===== config.mk =====
export PLATFORM = asap7
export DESIGN_NAME = usr_sequencer
export DESIGN_NICKNAME = d
export VERILOG_FILES = /design/src/rtl/usr_sequencer.sv
export SDC_FILE = /design/constraint.sdc
export NUM_CORES = 1
export LEC_CHECK = 0
export BUFFER_PORTS_ARGS = -buffer_cell BUFx2_ASAP7_75t_R
export CAP_MARGIN = 10
export CORE_MARGIN = 2
export CORE_UTILIZATION = 35
export CORNER = BC
export DETAILED_ROUTE_END_ITERATION = 16
export HOLD_SLACK_MARGIN = 3.0
export SLEW_MARGIN = 10
export SYNTH_ARGS = -nofsm -noshare
export SYNTH_HDL_FRONTEND = slang
export SYNTH_SLANG_ARGS = --single-unit
export TNS_END_PERCENT = 1

===== constraint.sdc =====
# times in ps, capacitances in fF
create_clock -name clk -period 220 [get_ports clk]
set_input_delay 55 -clock clk [delete_from_list [all_inputs] [get_ports clk]]
set_output_delay 55 -clock clk [all_outputs]
set_load 2 [all_outputs]

===== src/rtl/usr_sequencer.sv =====
// Command sequencer for an external universal shift register (USR):
// optional parallel load, N shift cycles, then capture of the USR output.
// Ports:
//   clk, rst                       clock and synchronous active-high reset
//   cmd_valid/ready                command handshake
//   cmd_load/dir/count/data        command fields (latched on acceptance)
//   usr_select, usr_d_in, usr_q    USR control, load data and feedback
//   busy, done, result             status, completion pulse, captured value
module usr_sequencer #(
  parameter int WIDTH = 8,
  parameter int CNT_W = 4
) (
  input  logic             clk,
  input  logic             rst,
  input  logic             cmd_valid,
  output logic             cmd_ready,
  input  logic             cmd_load,
  input  logic             cmd_dir,
  input  logic [CNT_W-1:0] cmd_count,
  input  logic [WIDTH-1:0] cmd_data,
  output logic [1:0]       usr_select,
  output logic [WIDTH-1:0] usr_d_in,
  input  logic [WIDTH-1:0] usr_q,
  output logic             busy,
  output logic             done,
  output logic [WIDTH-1:0] result
);

  typedef enum logic [1:0] {
    IDLE,
    LOAD,
    SHIFT,
    CAPTURE
  } state_t;

  localparam logic [1:0] SEL_HOLD = 2'b00;
  localparam logic [1:0] SEL_SHR  = 2'b01;
  localparam logic [1:0] SEL_SHL  = 2'b10;
  localparam logic [1:0] SEL_LOAD = 2'b11;

  state_t           state_q, state_d;
  logic [1:0]       sel_q, sel_d;
  logic [CNT_W-1:0] cnt_q, cnt_d;
  logic             load_q, load_d;
  logic             dir_q, dir_d;
  logic [WIDTH-1:0] data_q, data_d;
  logic             done_q, done_d;
  logic [WIDTH-1:0] result_q, result_d;

  always_comb begin
    state_d  = state_q;
    cnt_d    = cnt_q;
    load_d   = load_q;
    dir_d    = dir_q;
    data_d   = data_q;
    result_d = result_q;
    done_d   = 1'b0;

    unique case (state_q)
      IDLE: begin
        if (cmd_valid) begin
          load_d = cmd_load;
          dir_d  = cmd_dir;
          cnt_d  = cmd_count;
          data_d = cmd_data;
          if (cmd_load) begin
            state_d = LOAD;
          end else if (cmd_count != '0) begin
            state_d = SHIFT;
          end else begin
            state_d = CAPTURE;
          end
        end
      end
      LOAD: begin
        if (cnt_q != '0) begin
          state_d = SHIFT;
        end else begin
          state_d = CAPTURE;
        end
      end
      SHIFT: begin
        // Counter holds the shifts still owed including this cycle.
        cnt_d = cnt_q - CNT_W'(1);
        if (cnt_q <= CNT_W'(1)) begin
          state_d = CAPTURE;
        end
      end
      CAPTURE: begin
        result_d = usr_q;
        done_d   = 1'b1;
        state_d  = IDLE;
      end
      default: state_d = IDLE;
    endcase

    // Select is registered alongside the state it belongs to, so it
    // never sees cmd_* combinationally.
    unique case (state_d)
      LOAD:    sel_d = SEL_LOAD;
      SHIFT:   sel_d = dir_d ? SEL_SHL : SEL_SHR;
      default: sel_d = SEL_HOLD;
    endcase
  end

  always_ff @(posedge clk) begin
    if (rst) begin
      state_q  <= IDLE;
      sel_q    <= SEL_HOLD;
      cnt_q    <= '0;
      load_q   <= 1'b0;
      dir_q    <= 1'b0;
      data_q   <= '0;
      done_q   <= 1'b0;
      result_q <= '0;
    end else begin
      state_q  <= state_d;
      sel_q    <= sel_d;
      cnt_q    <= cnt_d;
      load_q   <= load_d;
      dir_q    <= dir_d;
      data_q   <= data_d;
      done_q   <= done_d;
      result_q <= result_d;
    end
  end

  assign cmd_ready  = (state_q == IDLE);
  assign busy       = (state_q != IDLE);
  assign usr_select = sel_q;
  assign usr_d_in   = data_q;
  assign done       = done_q;
  assign result     = result_q;

  logic unused_load;
  assign unused_load = load_q;

endmodule

==> metrics.md, run 1 <==
| Metric | Value |
|---|---|
| I/O pin count | 46 |
| Slew HR | 75.7% |
| Maxcap violations | 0 |
| Final Hold Fails | 0 |
| Area growth, synth to finish | 22.3% |
| DR DRC count | 0 |
| Leakage | 0.0136 uW |
| Most frequent cells in the layout | BUFx2, INVx1, DFFHQNx1 |
| Ys flop type | DFFHQNx1 |
| Grt total ovfl | 0 |
| First-pass GRT wire length | 615 um |
| Ant. Diodes | 0 |
| CTS tree | done |
| Status | finished clean |
| Detailed Route Iter0 Violations | 37 |
| Top Metal Used | M5 |
| Clk_skew | 3.47 ps |
| TritonCTS buffer count | 3 |
| M3 WL | 167 um |
| Fin. max-slew vios | 0 |
| Avg Vias per Cell | approximately 5.4 |
| Skew-Pair Late Insertion Delay | 37 ps |
| Share of post-route cells with drive strength above 1 | between 50% and 60% |
| Number of distinct library cells after synthesis | 31 |
| Clock Sinks | 26 |
| Most common cell after layout, fill and taps aside | BUFx2 |
| Detailed Place HPWL | about 310 um |
| Die area | 127 um^2 |
| Gp weighted congestion | 0.518 |
| Via Count | between 1000 and 1500 |
| Die height | 11.3 um |
| Final Power | about 470 uW |
| Fmax | between 4000 and 5000 MHz |
| Vias in the first global route | 1252 |
| Crit Path Category | register to output pin |
| Period utilization | 94.6% |
| Final WL | 382 um |
| Startpoint Class | register |
| Post-CTS Resized | 0 |
| WP data arrival | 153 ps |
| Cells after synthesis | 138 |
| Post-Syn Area per Cell | 0.133 um^2 |
| Power per Cell Area | 20900 nW/um^2 |
| Worst Hold Class | input port to register |
| Post-route ant nets | 0 |
| Setup crit end kind | output pin |
| Net Count, Synth | 163 |
| Initial Util | 36.5% |
| Req. time, crit path | 165 ps |
| CTS Hold Bufs | 0 |
| Die W | 11.3 um |
| # setup viols final | 0 |
| Postcts setup bufs | 0 |
| RSZ-0062 raised after global routing | false |
| Setup_tns | 0 ps |
| GRT Total Usage | under 10% |
| Drt first pass iters | 2 |
| # nets final | just over 200 |
| Routed M2 length | approximately 160 um |
| DR WL/cell | 1.65 um |
| Row count | 26 |
| Sequential area share after synthesis | between 40 and 50% |
| Core area | slightly above 50 um^2 |
| Clk buf depth | 2 |
| Worst ir drop on vdd | 3.92 mV |
| Fraction of registers with async set/reset | 0% |
| Largest net degree at the start of global routing | 18 |
| CTS root buf | BUFx2 |
| Least-Margin Pin Slew | 77.6 ps |
| H-tree levels | 1 |
| Synth Warn # | 1 |
| Final Critical Period | 208 ps |
| Seq cells post-synth | 26 |
| Worst-path clk slew | between 30 and 40 ps |
| Crit path max fanout | 10 |
| WL M4 | 31 um |
| Post-Syn Area | 18.4 um^2 |
| PortBufs | 45 |
-- cells in the mapped netlist (all sizes together), types with 2 or more instances --
cell type / count / area (um^2)
NAND2: 10 / 0.933
INV: 27 / 1.22
OA211: 18 / 2.10
AO21: 4 / 0.379
OR2: 12 / 1.08
BUF: 10 / 1.30
AOI21: 3 / 0.350
DFFHQN: 26 / 7.58
OR3: 2 / 0.175
AND3: 7 / 0.744
NOR2: 5 / 0.437
OA21: 5 / 0.510
-- stage by stage --
step	hold WS, ps	utilization, %	worst slack [ps]	instances	instance area [um^2]
after floorplan	43.5	-	50.1	138	18.4
after global placement	45.4	44.0	31.7	228	22.2
after detailed placement	47.0	44.0	28.9	228	22.2
after CTS	29.6	44.6	10.4	232	22.5
after global routing	29.4	44.6	4.29	232	22.5
final	29.5	44.6	11.8	232	22.5
-- state kept, by name, summed over array words and instances, names as in the netlist --
signal	count
result	8
usr_select	2
dir_q	1
state_q	2
done	1
usr_d_in	8
cnt_q	4
-- path summary, 6_finish.rpt --
| path | slack, ps | start | end | depth (start not counted) |
|---|---|---|---|---|
| worst max-delay path | 12 | state_q[1]$_SDFF_PP0_ | cmd_ready | 3 |
| worst min-delay path | 30 | rst | cnt_q[3]$_SDFFE_PP0P_ | 2 |
| worst min register to register | 48 | dir_q$_SDFF_PP0_ | dir_q$_SDFF_PP0_ | 2 |
| worst max register to register | 33 | state_q[1]$_SDFF_PP0_ | usr_select[1]$_SDFF_PP0_ | 5 |
-- critical path, cell delays in order, from the launching register on --
cell      delay [ps]
DFFHQNx1          70
NAND2x2           22
INVx1              7
BUFx2             16
-- cells by family (layout without fill, tap and decap cells) --
family / count (synthesis) / after routing / share of synthesized area (%)
compound gates: 34 / 34 / 21.8
buf+inv: 37 / 79 / 13.7
simple gates: 41 / 41 / 23.3
flops: 26 / 26 / 41.2
-- report_power, final --
group          switching [uW]  total [uW]  internal, uW
clock                    53.5        83.2          29.6
combinational            72.3         153          81.1
sequential               21.0         235           214
-- layer usage --
| metal | global-route usage (%) | vias to the layer above |
|---|---|---|
| M7 | 0 | - |
| M5 | 1.81 | 0 |
| M1 | - | 531 |
| M3 | 6.99 | 66 |
| M4 | 1.44 | 25 |
| M2 | 8.15 | 632 |
| M6 | 0 | 0 |
-- area by class of cell --
| type | count | area (um^2) |
|---|---|---|
| timing repair buffer | 48 | 3.54 |
| inverter | 27 | 1.22 |
| fill | 260 | 27.9 |
| tap | 52 | 1.52 |
| multi-input combinational | 75 | 8.30 |
| sequential | 26 | 7.58 |
| clock buffer | 4 | 0.335 |
(Power assumes the default switching activity.)
==> run 2: changes to the inputs <==
Settings changed: CORE_UTILIZATION 35 to 51, PLACE_DENSITY set to 0.86.
==> metrics.md, run 2 (synthesis gave the netlist of run 1 again) <==
| Metric | Value |
|---|---|
| Gp weighted congestion | a little over 0.5 |
| Req. time, crit path | 165 ps |
| Worst Hold Class | input port to register |
| Largest net degree at the start of global routing | 18 |
| Fin. max-slew vios | 0 |
| DR WL/cell | 1.74 um |
| TritonCTS buffer count | 3 |
| Fmax | 4770 MHz |
| CTS tree | done |
| Drt first pass iters | 4 |
| Share of post-route cells with drive strength above 1 | a little over half |
| Initial Util | 54.6% |
| Status | finished clean |
| Post-route ant nets | 0 |
| First-pass GRT wire length | 619 um |
| Critical-path top delay cell | DFFHQNx1 |
| Die area | ~100 um^2 |
| Final Critical Period | 210 ps |
| Most frequent cells in the layout | BUFx2, INVx1, DFFHQNx1 |
| Detailed Place HPWL | 316 um |
| Critical path, cell by cell | NAND2x2 -> INVx1 -> BUFx2 |
| Startpoint Class | register |
| Worst-path clk slew | 32 ps |
| Fill cells | 184 |
| Post-CTS Resized | 0 |
| Final WL | ~390 um |
| Area growth, synth to finish | 20.7% |
| Maxcap violations | 0 |
| Finished Cell Area | about 22 um^2 |
| Grt total ovfl | 0 |
| PortBufs | between 40 and 50 |
| Row count | 21 |
| Power per Cell Area | about 21000 nW/um^2 |
| Crit-path max cell delay | 71 ps |
| Die height | 10.0 um |
| Dpl cell area | around 22 um^2 |
| Least-Margin Pin Slew | 77.5 ps |
| H-tree levels | 1 |
| Setup_tns | 0 ps |
| Ant. Diodes | 0 |
| Crit Path Category | register to output pin |
| Setup crit end kind | output pin |
| Period utilization | 95.4% |
| GRT Total Usage | 4.82% |
| Skew-Pair Late Insertion Delay | 37 ps |
| Die W | 10.0 um |
| I/O pin count | 46 |
| CTS Hold Bufs | 0 |
| RSZ-0062 raised after global routing | false |
| Via Count | 1324 |
| Clk_skew | 2.85 ps |
| Most common cell after layout, fill and taps aside | BUFx2 |
| WP data arrival | 155 ps |
| # setup viols final | 0 |
| # nets final | 206 |
| Clock Sinks | 26 |
| Leakage | 0.0136 uW |
| DR DRC count | 0 |
| Avg Vias per Cell | about 6.0 |
| Worst ir drop on vdd | approximately 5.2 mV |
| Crit path max fanout | 10 |
| Detailed Route Iter0 Violations | 45 |
| Vias in the first global route | about 1300 |
| CTS root buf | BUFx2 |
| Hold slack final | 30.7 ps |
| Slew HR | 75.8% |
| Core area | 33.7 um^2 |
| Final Hold Fails | 0 |
| Clk buf depth | 2 |
| Postcts setup bufs | 0 |
run 2: metal layers:
layer / GRT usage, % / routed length, um / part of all wire, %
M7: 0 / 0 / 0
M2: 9.99 / 143 / 37
M6: 0 / 0 / 0
M4: 2.57 / 46 / 12
M3: 8.32 / 161 / 42
M5: 2.98 / 34 / 8.8
run 2: worst paths after layout:
kind	from	to	slack (ps)	depth (start not counted)
max	state_q[1]$_SDFF_PP0_	cmd_ready	10	3
min	rst	cnt_q[3]$_SDFFE_PP0P_	31	2
max reg2reg	state_q[1]$_SDFF_PP0_	usr_select[1]$_SDFF_PP0_	32	5
min reg2reg	dir_q$_SDFF_PP0_	dir_q$_SDFF_PP0_	48	2
run 2: where the power goes:
group | switching, uW | leakage (uW) | total, uW | internal, uW
clock network | 54.2 | 0.000217 | 83.8 | 29.7
logic | 72.9 | 0.00913 | 154 | 81.1
registers | 21.7 | 0.00422 | 235 | 214
total | 149 | 0.0136 | 473 | 324
run 2: critical path: cells and delay by family, from the launching register on:
kind,cells,cell delay (ps)
flops,1,71
buf+inv,2,23
simple gates,1,23
run 2: final cells by class:
type                       count  area (um^2)  share of cell area [%]
multi-input combinational     75         8.30                    37.4
sequential                    26         7.58                    34.1
timing repair buffer          48         3.54                    16.0
inverter                      27         1.22                    5.52
tap                           42         1.22                    5.52
clock buffer                   4        0.335                    1.51
run 2: metrics by stage:
stage	total power (uW)	utilization (%)	std cells	worst slack [ps]
after floorplan	369	-	138	50.1
after detailed placement	397	64.9	218	30.5
final	473	65.9	222	10.1
after CTS	476	65.9	222	9.44
after global routing	488	65.9	222	2.22
after global placement	394	64.9	218	32.8
